`src/rtl/count_capture_pkg.sv`:
```
// count_capture_pkg
// Shared types for the count_capture timestamp stage.
//   cap_state_t : one-entry capture buffer state (CAP_EMPTY / CAP_FULL).
package count_capture_pkg;

  typedef enum logic [0:0] {
    CAP_EMPTY = 1'b0,
    CAP_FULL  = 1'b1
  } cap_state_t;

endpackage : count_capture_pkg

```
`src/rtl/count_event_detect.sv`:
```
// count_event_detect
// Watches the upstream counter value, detects terminal-count wraps and
// compare matches, and extends the timebase with a wrap counter.
// Ports:
//   clk, rst      : clock, asynchronous active-high reset
//   count_in      : upstream counter value
//   cmp_reg       : current compare value (held by the parent)
//   wrap_det      : combinational wrap indication for the current sample
//   match         : registered one-cycle compare-match pulse
//   wrap          : registered one-cycle wrap pulse
//   wrap_cnt      : wraps seen since reset, modulo 2^EVT_W
module count_event_detect #(
  parameter int WIDTH = 4,
  parameter int EVT_W = 8
) (
  input  logic             clk,
  input  logic             rst,
  input  logic [WIDTH-1:0] count_in,
  input  logic [WIDTH-1:0] cmp_reg,
  output logic             wrap_det,
  output logic             match,
  output logic             wrap,
  output logic [EVT_W-1:0] wrap_cnt
);

  logic [WIDTH-1:0] prev_count_reg;
  logic             prev_valid_reg;
  logic             match_det;
  logic             match_reg;
  logic             wrap_reg;
  logic [EVT_W-1:0] wrap_cnt_reg;

  // Only an all-ones -> zero step is a wrap; a jump to zero from any other
  // value is an upstream reset and must not advance the timebase.
  assign wrap_det = prev_valid_reg && (prev_count_reg == {WIDTH{1'b1}})
                    && (count_in == '0);

  // A count held at the compare value matches only on the cycle it arrives.
  // The very first sample after reset has no history, so it may match.
  assign match_det = (count_in == cmp_reg)
                     && ((count_in != prev_count_reg) || !prev_valid_reg);

  always_ff @(posedge clk or posedge rst) begin
    if (rst) begin
      prev_count_reg <= '0;
      prev_valid_reg <= 1'b0;
      match_reg      <= 1'b0;
      wrap_reg       <= 1'b0;
      wrap_cnt_reg   <= '0;
    end else begin
      prev_count_reg <= count_in;
      prev_valid_reg <= 1'b1;
      match_reg      <= match_det;
      wrap_reg       <= wrap_det;
      if (wrap_det) begin
        wrap_cnt_reg <= wrap_cnt_reg + 1'b1;
      end
    end
  end

  assign match    = match_reg;
  assign wrap     = wrap_reg;
  assign wrap_cnt = wrap_cnt_reg;

endmodule : count_event_detect

```
`src/rtl/count_capture.sv`:
```
// count_capture
// Timestamp/compare stage behind the free-running counter. Extends the
// counter with a wrap count, pulses on compare match, and captures
// {wrap_cnt, count} snapshots into a one-entry valid/ready buffer.
// Ports:
//   clk, rst   : clock, asynchronous active-high reset
//   count_in   : upstream counter value
//   cmp_wr     : load strobe for the compare register
//   cmp_val    : compare value, taken when cmp_wr=1
//   cap_trig   : capture request (one-cycle pulse)
//   cap_ready  : consumer accepts cap_data
//   match      : one-cycle compare-match pulse
//   wrap       : one-cycle wrap pulse
//   wrap_cnt   : wraps since reset
//   cap_valid  : capture buffer holds data
//   cap_data   : {wrap_cnt, count} snapshot
//   cap_ovf    : sticky flag, a capture request was dropped
module count_capture
  import count_capture_pkg::*;
#(
  parameter int WIDTH = 4,
  parameter int EVT_W = 8
) (
  input  logic                   clk,
  input  logic                   rst,
  input  logic [WIDTH-1:0]       count_in,
  input  logic                   cmp_wr,
  input  logic [WIDTH-1:0]       cmp_val,
  input  logic                   cap_trig,
  input  logic                   cap_ready,
  output logic                   match,
  output logic                   wrap,
  output logic [EVT_W-1:0]       wrap_cnt,
  output logic                   cap_valid,
  output logic [EVT_W+WIDTH-1:0] cap_data,
  output logic                   cap_ovf
);

  logic [WIDTH-1:0]       cmp_reg;
  cap_state_t             state_reg;
  cap_state_t             state_next;
  logic [EVT_W+WIDTH-1:0] cap_data_reg;
  logic                   cap_ovf_reg;
  logic                   wrap_det;
  logic                   accept;
  logic                   load;
  logic                   drop;
  logic [EVT_W+WIDTH-1:0] snapshot;

  count_event_detect #(
    .WIDTH (WIDTH),
    .EVT_W (EVT_W)
  ) u_detect (
    .clk      (clk),
    .rst      (rst),
    .count_in (count_in),
    .cmp_reg  (cmp_reg),
    .wrap_det (wrap_det),
    .match    (match),
    .wrap     (wrap),
    .wrap_cnt (wrap_cnt)
  );

  // Fold a wrap happening in the trigger cycle into the snapshot so the
  // wrap count is consistent with count_in having just returned to zero.
  assign snapshot = {wrap_cnt + EVT_W'(wrap_det), count_in};

  assign accept = (state_reg == CAP_FULL) && cap_ready;
  // A request is taken when the buffer is empty or is being drained in the
  // same cycle; otherwise it is dropped and the held data stays untouched.
  assign load   = cap_trig && ((state_reg == CAP_EMPTY) || cap_ready);
  assign drop   = cap_trig && (state_reg == CAP_FULL) && !cap_ready;

  always_comb begin
    state_next = state_reg;
    if (load) begin
      state_next = CAP_FULL;
    end else if (accept) begin
      state_next = CAP_EMPTY;
    end
  end

  always_ff @(posedge clk or posedge rst) begin
    if (rst) begin
      cmp_reg      <= '0;
      state_reg    <= CAP_EMPTY;
      cap_data_reg <= '0;
      cap_ovf_reg  <= 1'b0;
    end else begin
      if (cmp_wr) begin
        cmp_reg <= cmp_val;
      end
      state_reg <= state_next;
      if (load) begin
        cap_data_reg <= snapshot;
      end
      // Set wins over the clear from a handshake in the same cycle.
      if (drop) begin
        cap_ovf_reg <= 1'b1;
      end else if (accept) begin
        cap_ovf_reg <= 1'b0;
      end
    end
  end

  assign cap_valid = (state_reg == CAP_FULL);
  assign cap_data  = cap_data_reg;
  assign cap_ovf   = cap_ovf_reg;

endmodule : count_capture

```
`config.mk`:
```
export PLATFORM = asap7
export DESIGN_NAME = count_capture
export DESIGN_NICKNAME = d
export VERILOG_FILES = /design/src/rtl/count_capture_pkg.sv /design/src/rtl/count_event_detect.sv /design/src/rtl/count_capture.sv
export SDC_FILE = /design/constraint.sdc
export NUM_CORES = 1
export LEC_CHECK = 0
export ABC_AREA = 1
export BUFFER_PORTS_ARGS = -buffer_cell BUFx3_ASAP7_75t_R
export CORE_MARGIN = 1.2
export CORE_UTILIZATION = 50
export CORNER = WC
export DETAILED_ROUTE_END_ITERATION = 16
export PLACE_DENSITY = 0.73
export SLEW_MARGIN = 20
export SYNTH_ARGS = -nofsm -noshare
export SYNTH_HDL_FRONTEND = slang
export SYNTH_SLANG_ARGS = --single-unit
```
`constraint.sdc`:
```
# times in ps, capacitances in fF
create_clock -name clk -period 390 [get_ports clk]
set_input_delay 58.5 -clock clk [delete_from_list [all_inputs] [get_ports clk]]
set_output_delay 58.5 -clock clk [all_outputs]
set_load 5 [all_outputs]
```
==> results.cfg, run 1 <==
[run_status]
status = complete, no violations

[setup_path]
critical_path.max_fanout = 12
cp.arrival_ps = 401
end_kind = register
start_kind = register
r2r-start = u_detect.prev_count_reg[3]
cp-startpoint = u_detect.prev_count_reg[3]
path_class = reg2reg
crit_required_ps = 434

[floorplanning]
die_h_um = 9.56
io_pins = 37
start_util = 0.536
num_rows = 25
coreArea_um2 = 47.7
die-area_um2 = 91.3
dieWidth_um = 9.56

[grt]
grt_first_pass_wirelength_um = 660
use_m3 = 0.107
grt_pass1_vias = 1513
grt_use_total = 0.0579
busiest_layer = M2
grt_max_degree = 34
grtUsagem4 = 0.0329
grt-ovfl-total = 0
grt_util_m2 = 0.124

[logic_synthesis]
synthAdderAreaFrac = 0
ys.warnings.count = 1
synth.avg_cell_area_um2 = 0.152
synth-compound-area-share = 0.141
ys_ff_latch = 33
synth_comb_area_leader = simple AND/OR/NAND/NOR gates
synthTopCellsByArea = DFFASRHQNx1 49%, NOR2x1 9.9%, AOI21x1 5.0%, XOR2x2 5.0%, INVx1 4.6%
syn_area_um2 = 25.6
synth_top_area_cell = DFFASRHQNx1
synthFlopType = DFFASRHQNx1
synth_xor_area_frac = 0.0814
postSynthCellCount = 168
synth_cell_types = 25
synth_top_area_frac = 0.488
synthArstFlopShare = 1.00
seq_area_frac_synth = 0.488
yosys.area_share.simple = 0.199

[pwr]
power_density_nw_per_um2 = 5380
power_mw = 0.175
power_leakage_nw = 323
vdd_drop_max_mv = 1.46

[timing]
slew_headroom = 0.318
fin_crit_sh = 0.916
finalCriticalPeriod_ps = 357
max_freq_ghz = 2.80
rsz0062_at_grt = false
worstMarginPinSlew_ps = 218
hold_viol = 0
report.final.setup_viol = 0
maxSlewViolCount = 0
holdWs_ps = 9.60
finClkSkew_ps = 5.97
tns_ps = 0

[clock_tree]
cts_setup_buffers = 0
clkSinkCount = 33
cts_root_buffer = BUFx2
cts-buffers-inserted = 5
clkTransAtPathRegs_ps = 47
max-clock-path-buffers = 2
worstSkewPairLatency_ps = 76
cts_tree = done
htree_num_levels = 2
hold_buffers = 5
cts_resized = 0

[route]
drtIter0Drc = 16
wl_m2_um = 147
dr_wl_m3_um = 183
m4_length_um = 44
viasPerCell = 5.21
vias = 1564
firstDrtPassIters = 3
wl_per_cell_um = 1.30
wl_um = 391
drc_errors = 0
ant_nets = 0

[flow_run]
drv_cap = 0

[cells_and_area]
nets = 262
n_antenna_cell = 0
area_delta_synth_final_pct = 27.0
layout-drive-gt1-share = 0.352
largest_register_ffs = 12
post-route-util = 0.682
instances_no_fill = 300

[min_path]
min-delay-start = count_in[0]
min_path_type = in2reg

[placed_design]
gp_congestion = 0.498
hpwl_um = 300
place_inst = 283
port_buffers = 36
[final timing paths]
kind / endpoint / slack, ps / cells after the start
max: cap_data[4] / 33 / 5
min: u_detect.prev_count_reg[0] / 10 / 2
max reg2reg: cap_data[4] / 33 / 5
min reg2reg: cap_data[5] / 81 / 1
max in group asynchronous: u_detect.wrap_cnt[1] / 311 / 2
min in group asynchronous: cap_data[8] / 21 / 2
[synth_stat cells, types with 2 or more instances]
library cell / number
BUFx2: 2
AO21x1: 12
OA21x2: 2
NAND2x2: 2
XOR2x2: 8
INVx1: 27
NAND2x1: 7
BUFx6f: 2
DFFASRHQNx1: 33
NOR2x1: 29
XNOR2x2: 5
OAI21x1: 6
INVx2: 5
AOI21x1: 11
NOR2x2: 7
[cells in the final DEF (no fill, tap or decap), drive strengths merged]
cell | synthesis | final
NOR3 | 1 | 1
OA21 | 2 | 2
AOI21 | 11 | 11
NAND2 | 9 | 9
NAND3 | 1 | 1
XNOR2 | 5 | 5
XOR2 | 8 | 8
AO21 | 13 | 13
AO22 | 1 | 1
OA22 | 1 | 1
OAI21 | 6 | 6
OR4 | 1 | 1
TIEHI | 1 | 34
AND3 | 1 | 1
BUF | 6 | 55
INV | 32 | 32
DFFASRHQN | 33 | 33
NOR2 | 36 | 36
[logic make-up (layout without fill, tap and decap cells)]
kind of cell              after synthesis  in the layout
other                                   1             34
and+or+nand+nor                        49             49
DFF                                    33             33
buffers and inverters                  38             87
xor gates and xnor gates               13             13
AOI/OAI and AO/OA                      34             34
[cell type report]
type | count | area (um^2)
fill | 274 | 15.2
tie | 34 | 1.49
clock buffer | 8 | 0.846
tap | 50 | 1.46
multi-input combinational | 96 | 10.8
timing repair buffer | 47 | 3.95
inverter | 32 | 1.49
sequential | 33 | 12.5
[per-stage QoR]
stage                     setup WS [ps]  instance area [um^2]
after global routing               13.4                  32.5
after floorplan                    50.1                  27.1
after CTS                          30.3                  32.3
final                              32.8                  32.5
after detailed placement           35.6                  31.0
after global placement             42.1                  31.0
[layer usage]
layer | share of wire | vias up
M1 | - | 632
M4 | 0.11 | 22
M7 | 0 | -
M2 | 0.38 | 839
M5 | 0.041 | 0
M6 | 0 | 0
M3 | 0.47 | 71
[power breakdown]
group          switching, mW  leakage (nW)  total [mW]  internal, mW
registers            0.00523          80.9      0.0731        0.0678
clock network         0.0263          14.1      0.0552        0.0289
logic                 0.0265           228      0.0469        0.0201
total                 0.0580           323       0.175         0.117
[critical path: stages, from the launching register on]
cell and delay [ps]:
DFFASRHQNx1 106, NOR2x1 38, NAND3x2 36, NOR2x2 59
XOR2x2 66, AOI21x1 18
(Power assumes the default switching activity.)
==> run 2, diff against run 1 <==
--- a/config.mk
+++ b/config.mk
@@ -15,4 +15,6 @@
 export SLEW_MARGIN = 20
 export SYNTH_ARGS = -nofsm -noshare
 export SYNTH_HDL_FRONTEND = slang
+export SYNTH_HIERARCHICAL = 1
+export SYNTH_MINIMUM_KEEP_SIZE = 0
 export SYNTH_SLANG_ARGS = --single-unit
==> results.cfg, run 2 <==
[run_status]
status = complete, no violations

[pwr]
power_leakage_nw = 386
vdd_drop_max_mv = 1.29
power_density_nw_per_um2 = 4740

[setup_path]
end_kind = register
critical_path.max_fanout = 5
path_class = reg2reg
crit_required_ps = 437
start_kind = register
cp.arrival_ps = 421

[route]
drtIter0Drc = 22
drc_errors = 0
wl_per_cell_um = 1.22
viasPerCell = 5.20
vias = 1759
firstDrtPassIters = 2
ant_nets = 0
wl_um = 413

[cells_and_area]
nets = 298
largest_register_ffs = 12
post-route-util = 0.691
area_delta_synth_final_pct = 31.7
n_antenna_cell = 0
mostFrequentLayoutCell = INVx1
final_cell_mix = 38 x INVx1, 37 x BUFx3, 34 x TIEHIx1, 33 x DFFASRHQNx1, 27 x BUFx2
layout-drive-gt1-share = 0.388

[floorplanning]
die-area_um2 = 94.1
start_util = 0.525
dieWidth_um = 9.70
io_pins = 37
coreArea_um2 = 50.8
num_rows = 26
die_h_um = 9.70

[timing]
maxSlewViolCount = 0
hold_viol = 0
slew_headroom = 0.397
rsz0062_at_grt = false
finClkSkew_ps = 8.01
max_freq_ghz = 2.67
worstMarginPinSlew_ps = 193
holdWs_ps = 9.15
fin_crit_sh = 0.960
finalCriticalPeriod_ps = 374
report.final.setup_viol = 0

[clock_tree]
cts-buffers-inserted = 5
htree_num_levels = 2
max-clock-path-buffers = 2
cts_root_buffer = BUFx2
clkSinkCount = 33
cts_tree = done
clkTransAtPathRegs_ps = 49
worstSkewPairLatency_ps = 78

[placed_design]
port_buffers = 36
gp_congestion = 0.529
hpwl_um = 324

[logic_synthesis]
postSynthCellCount = 188
synthTopCellsByArea = DFFASRHQNx1 47%, XOR2x2 9.0%, NAND2x1 6.9%, INVx1 6.6%, NOR2x1 5.6%
synth_cell_types = 26
synth_top_area_frac = 0.469
post-synth-top-count-cell = INVx1
ys.warnings.count = 33
ys_ff_latch = 33
synthFlopType = DFFASRHQNx1
seq_area_frac_synth = 0.469
synth.avg_cell_area_um2 = 0.142
syn_area_um2 = 26.7
synth_top_area_cell = DFFASRHQNx1
synth_common_cells = 40 x INVx1, 33 x DFFASRHQNx1, 21 x NAND2x1, 17 x NOR2x1, 15 x XOR2x2
synthArstFlopShare = 1.00

[grt]
grt_first_pass_wirelength_um = 734
grt_use_total = 0.0592
grt_max_degree = 19
grt_pass1_vias = 1674
grt-ovfl-total = 0

[min_path]
min_path_type = in2async

[flow_run]
drv_cap = 0
==> run 2: changes by cell type after synthesis, moves of 4 or more <==
cell     change
XOR2x2       +7
AND2x2       +9
NOR2x1      -12
XNOR2x2      -5
NOR2x2       -4
AOI21x1      -4
INVx1       +13
NAND2x1     +14
==> run 2: through the flow <==
stage	worst slack [ps]	instance area [um^2]	power [mW]	cells	setup TNS, ps
2_1_floorplan	-15.6	28.1	0.0976	220	-23.5
3_3_place_gp	22.6	32.7	0.108	313	0
3_5_place_dp	14.9	32.7	0.108	313	0
4_1_cts	0.848	34.2	0.166	328	0
5_1_grt	1.09	35.1	0.173	338	0
6_report	15.7	35.1	0.166	338	0
==> run 2: path summary, 6_finish.rpt <==
check	start	slack [ps]	depth (start not counted)	endpoint
worst min-delay path	rst	9	3	cmp_reg[0]
max in group asynchronous	rst	269	5	cap_data[1]
min in group clk	count_in[3]	9	2	u_detect/prev_count_reg[3]
worst max-delay path	u_detect/prev_count_reg[3]	16	8	cap_data[11]
worst min register to register	cap_data[5]	81	1	cap_data[5]
worst max register to register	u_detect/prev_count_reg[3]	16	8	cap_data[11]
==> run 2: worst max-delay path: stages (launching register included) <==
cell,delay [ps]
DFFASRHQNx1,104
NOR2x1,27
NAND3x1,33
NOR2x2,28
NAND2x2,30
NOR2x2,32
NAND2x1,29
XOR2x2,45
OAI21x1,17
==> run 2: metal layers <==
layer  vias up  global-route usage  part of all wire  wire length, um
M1         717                   -                 -                -
M5           0              0.0291             0.051               21
M3          73               0.110              0.48              197
M7           -                   0                 0                0
M4          28              0.0256             0.063               26
M2         941               0.126              0.40              167
M6           0                   0                 0                0
==> run 2: logic make-up (layout without fill, tap and decap cells) <==
| family | after synthesis | count (layout) | share of synthesized area |
|---|---|---|---|
| AND/OR/NAND/NOR | 58 | 58 | 0.208 |
| buffers and inverters | 47 | 113 | 0.0979 |
| AO/OA/AOI/OAI | 33 | 33 | 0.132 |
| flip-flops | 33 | 33 | 0.469 |
| XOR/XNOR | 15 | 15 | 0.0902 |
| other | 2 | 34 | 0.00328 |
==> run 2: power breakdown <==
part	total, mW	internal [mW]	switching [mW]
Combinational	0.0418	0.0192	0.0223
Clock	0.0580	0.0320	0.0259
Sequential	0.0666	0.0640	0.00250
Total	0.166	0.115	0.0507
==> run 2: layout make-up <==
class | count | area [um^2]
tie cells | 34 | 1.49
fillers | 302 | 15.7
well taps | 52 | 1.52
clock buffers | 8 | 0.919
repair buffers | 61 | 5.13
multi-input cells | 106 | 11.5
inverters | 44 | 2.04
flip-flops and latches | 33 | 12.5
==> run 2: timing repair <==
item                       in CTS  in global routing
setup buffers                   0                  4
hold buffers                    7                  4
resized for setup               0                  3
hold endpoints to repair        7                  7
setup endpoints to repair       0                  4
==> run 3, diff against run 2 <==
==> constraint.sdc (replaced) <==
# times in ps, capacitances in fF
create_clock -name clk -period 390 [get_ports clk]
set_input_delay 97.5 -clock clk [delete_from_list [all_inputs] [get_ports clk]]
set_output_delay 97.5 -clock clk [all_outputs]
set_load 5 [all_outputs]
==> results.cfg, run 3 (same netlist as run 2, synthesis figures left out) <==
[run_status]
status = complete, no violations

[timing]
setup_slack_ps = 10.5
max_freq_ghz = 2.63
finClkSkew_ps = 7.58
fin_crit_sh = 0.973
slew_headroom = 0.403
report.final.setup_viol = 0
hold_viol = 0
maxSlewViolCount = 0
finalCriticalPeriod_ps = 380
worstMarginPinSlew_ps = 191

[pwr]
power_density_nw_per_um2 = 4300
vdd_drop_max_mv = 1.42
power_leakage_nw = 396

[placed_design]
dpl_worst_slack_ps = -3.66
hpwl_um = 328
gp_congestion = 0.526
port_buffers = 36

[cells_and_area]
fill_cells = 304
post-route-util = 0.687
mostFrequentLayoutCell = BUFx3
ff_latch_area_um2 = 12.5
area_delta_synth_final_pct = 30.8
nets = 297
layout-drive-gt1-share = 0.396
multiInputGateArea_um2 = 11.5
largest_register_ffs = 12
n_antenna_cell = 0
final_cell_mix = 35 x BUFx3, 34 x INVx1, 34 x TIEHIx1, 33 x DFFASRHQNx1, 25 x BUFx2

[route]
vias = 1715
viasPerCell = 5.09
wl_um = 404
ant_nets = 0
drc_errors = 0
wl_per_cell_um = 1.20
drtIter0Drc = 35
firstDrtPassIters = 2

[clock_tree]
cts-buffers-inserted = 5
cts_root_buffer = BUFx2
htree_num_levels = 2
clkSinkCount = 33
clkTransAtPathRegs_ps = 55
max-clock-path-buffers = 2
hold_buffers = 0
worstSkewPairLatency_ps = 79
cts_tree = done

[grt]
grt_pass1_vias = 1673
grt_use_total = 0.0567
grt_first_pass_wirelength_um = 709
grt_max_degree = 19
grt-ovfl-total = 0

[floorplanning]
start_util = 0.525
coreArea_um2 = 50.8
num_rows = 26
dieWidth_um = 9.70
die-area_um2 = 94.1
io_pins = 37
die_h_um = 9.70

[setup_path]
end_kind = primary output
r2r-end = u_detect/wrap_cnt[6]
path_class = reg2out
r2r-start = u_detect/wrap_cnt[0]
critical_path.max_fanout = 4
start_kind = register
reg2regPathDepth = 8
r2r_slack_ps = 17
crit_required_ps = 293
cp.arrival_ps = 282

[flow_run]
drv_cap = 0

[min_path]
min_path_type = in2async
run 3: cell count changes in the layout (fill, tap and decap cells not counted), sizes merged:
cell / change
BUF: -4
INV: +3
run 3: how the worst max path moves through the flow:
| stage | startpoint | cells past startpoint | endpoint | slack [ps] |
|---|---|---|---|---|
| after floorplan | u_detect/prev_count_reg[2] | 9 | cap_data[8] | -18 |
| after global placement | count_in[1] | 10 | cap_data[8] | 0.07 |
| after detailed placement | count_in[1] | 10 | cap_data[8] | -4 |
| after CTS | u_detect/wrap_cnt[0] | 3 | wrap_cnt[0] | 1 |
| after global routing | u_detect/wrap_cnt[3] | 3 | wrap_cnt[3] | -2 |
| final | u_detect/wrap_cnt[3] | 3 | wrap_cnt[3] | 10 |
run 3: area by class of cell:
| cell class | count | share of cell area |
|---|---|---|
| multi-input combinational | 106 | 0.328 |
| clock inverter | 3 | 0.00752 |
| clock buffer | 5 | 0.0104 |
| tap | 52 | 0.0435 |
| inverter | 44 | 0.0610 |
| timing repair buffer | 60 | 0.148 |
| tie | 34 | 0.0426 |
| sequential | 33 | 0.359 |
run 3: per-stage QoR:
step           instance area, um^2  cells  total power [mW]  TNS (ps)  hold slack (ps)
6_report                      34.9    337             0.150         0             33.8
5_1_grt                       34.9    337             0.156     -1.93             28.8
4_1_cts                       34.4    331             0.151         0             32.2
3_5_place_dp                  33.3    318             0.108     -3.66             83.8
3_3_place_gp                  33.3    318             0.108         0             83.3
2_1_floorplan                 28.1    220            0.0976     -27.0             78.6
run 3: what timing repair did:
action	4_1_cts	5_1_grt
pin swaps	0	0
gates resized for setup	7	2
endpoints found under the setup margin	6	3
setup buffers	5	6
hold endpoints to repair	0	0
run 3: routing by layer:
layer	up-vias	routed length (um)	track usage
M1	715	-	-
M2	897	158	0.119
M3	78	199	0.109
M4	25	27	0.0235
M5	0	19	0.0265
M6	0	0	0
M7	-	0	0
run 3: worst max-delay path, cell delays in order, from the launching register on:
cell and delay (ps):
DFFASRHQNx1 104, INVx1 29, BUFx3 36, BUFx4f 33
run 3: power breakdown:
part / internal (mW) / switching, mW
Sequential: 0.0639 / 0.00241
Combinational: 0.0187 / 0.0222
Clock: 0.0135 / 0.0290
Total: 0.0961 / 0.0536
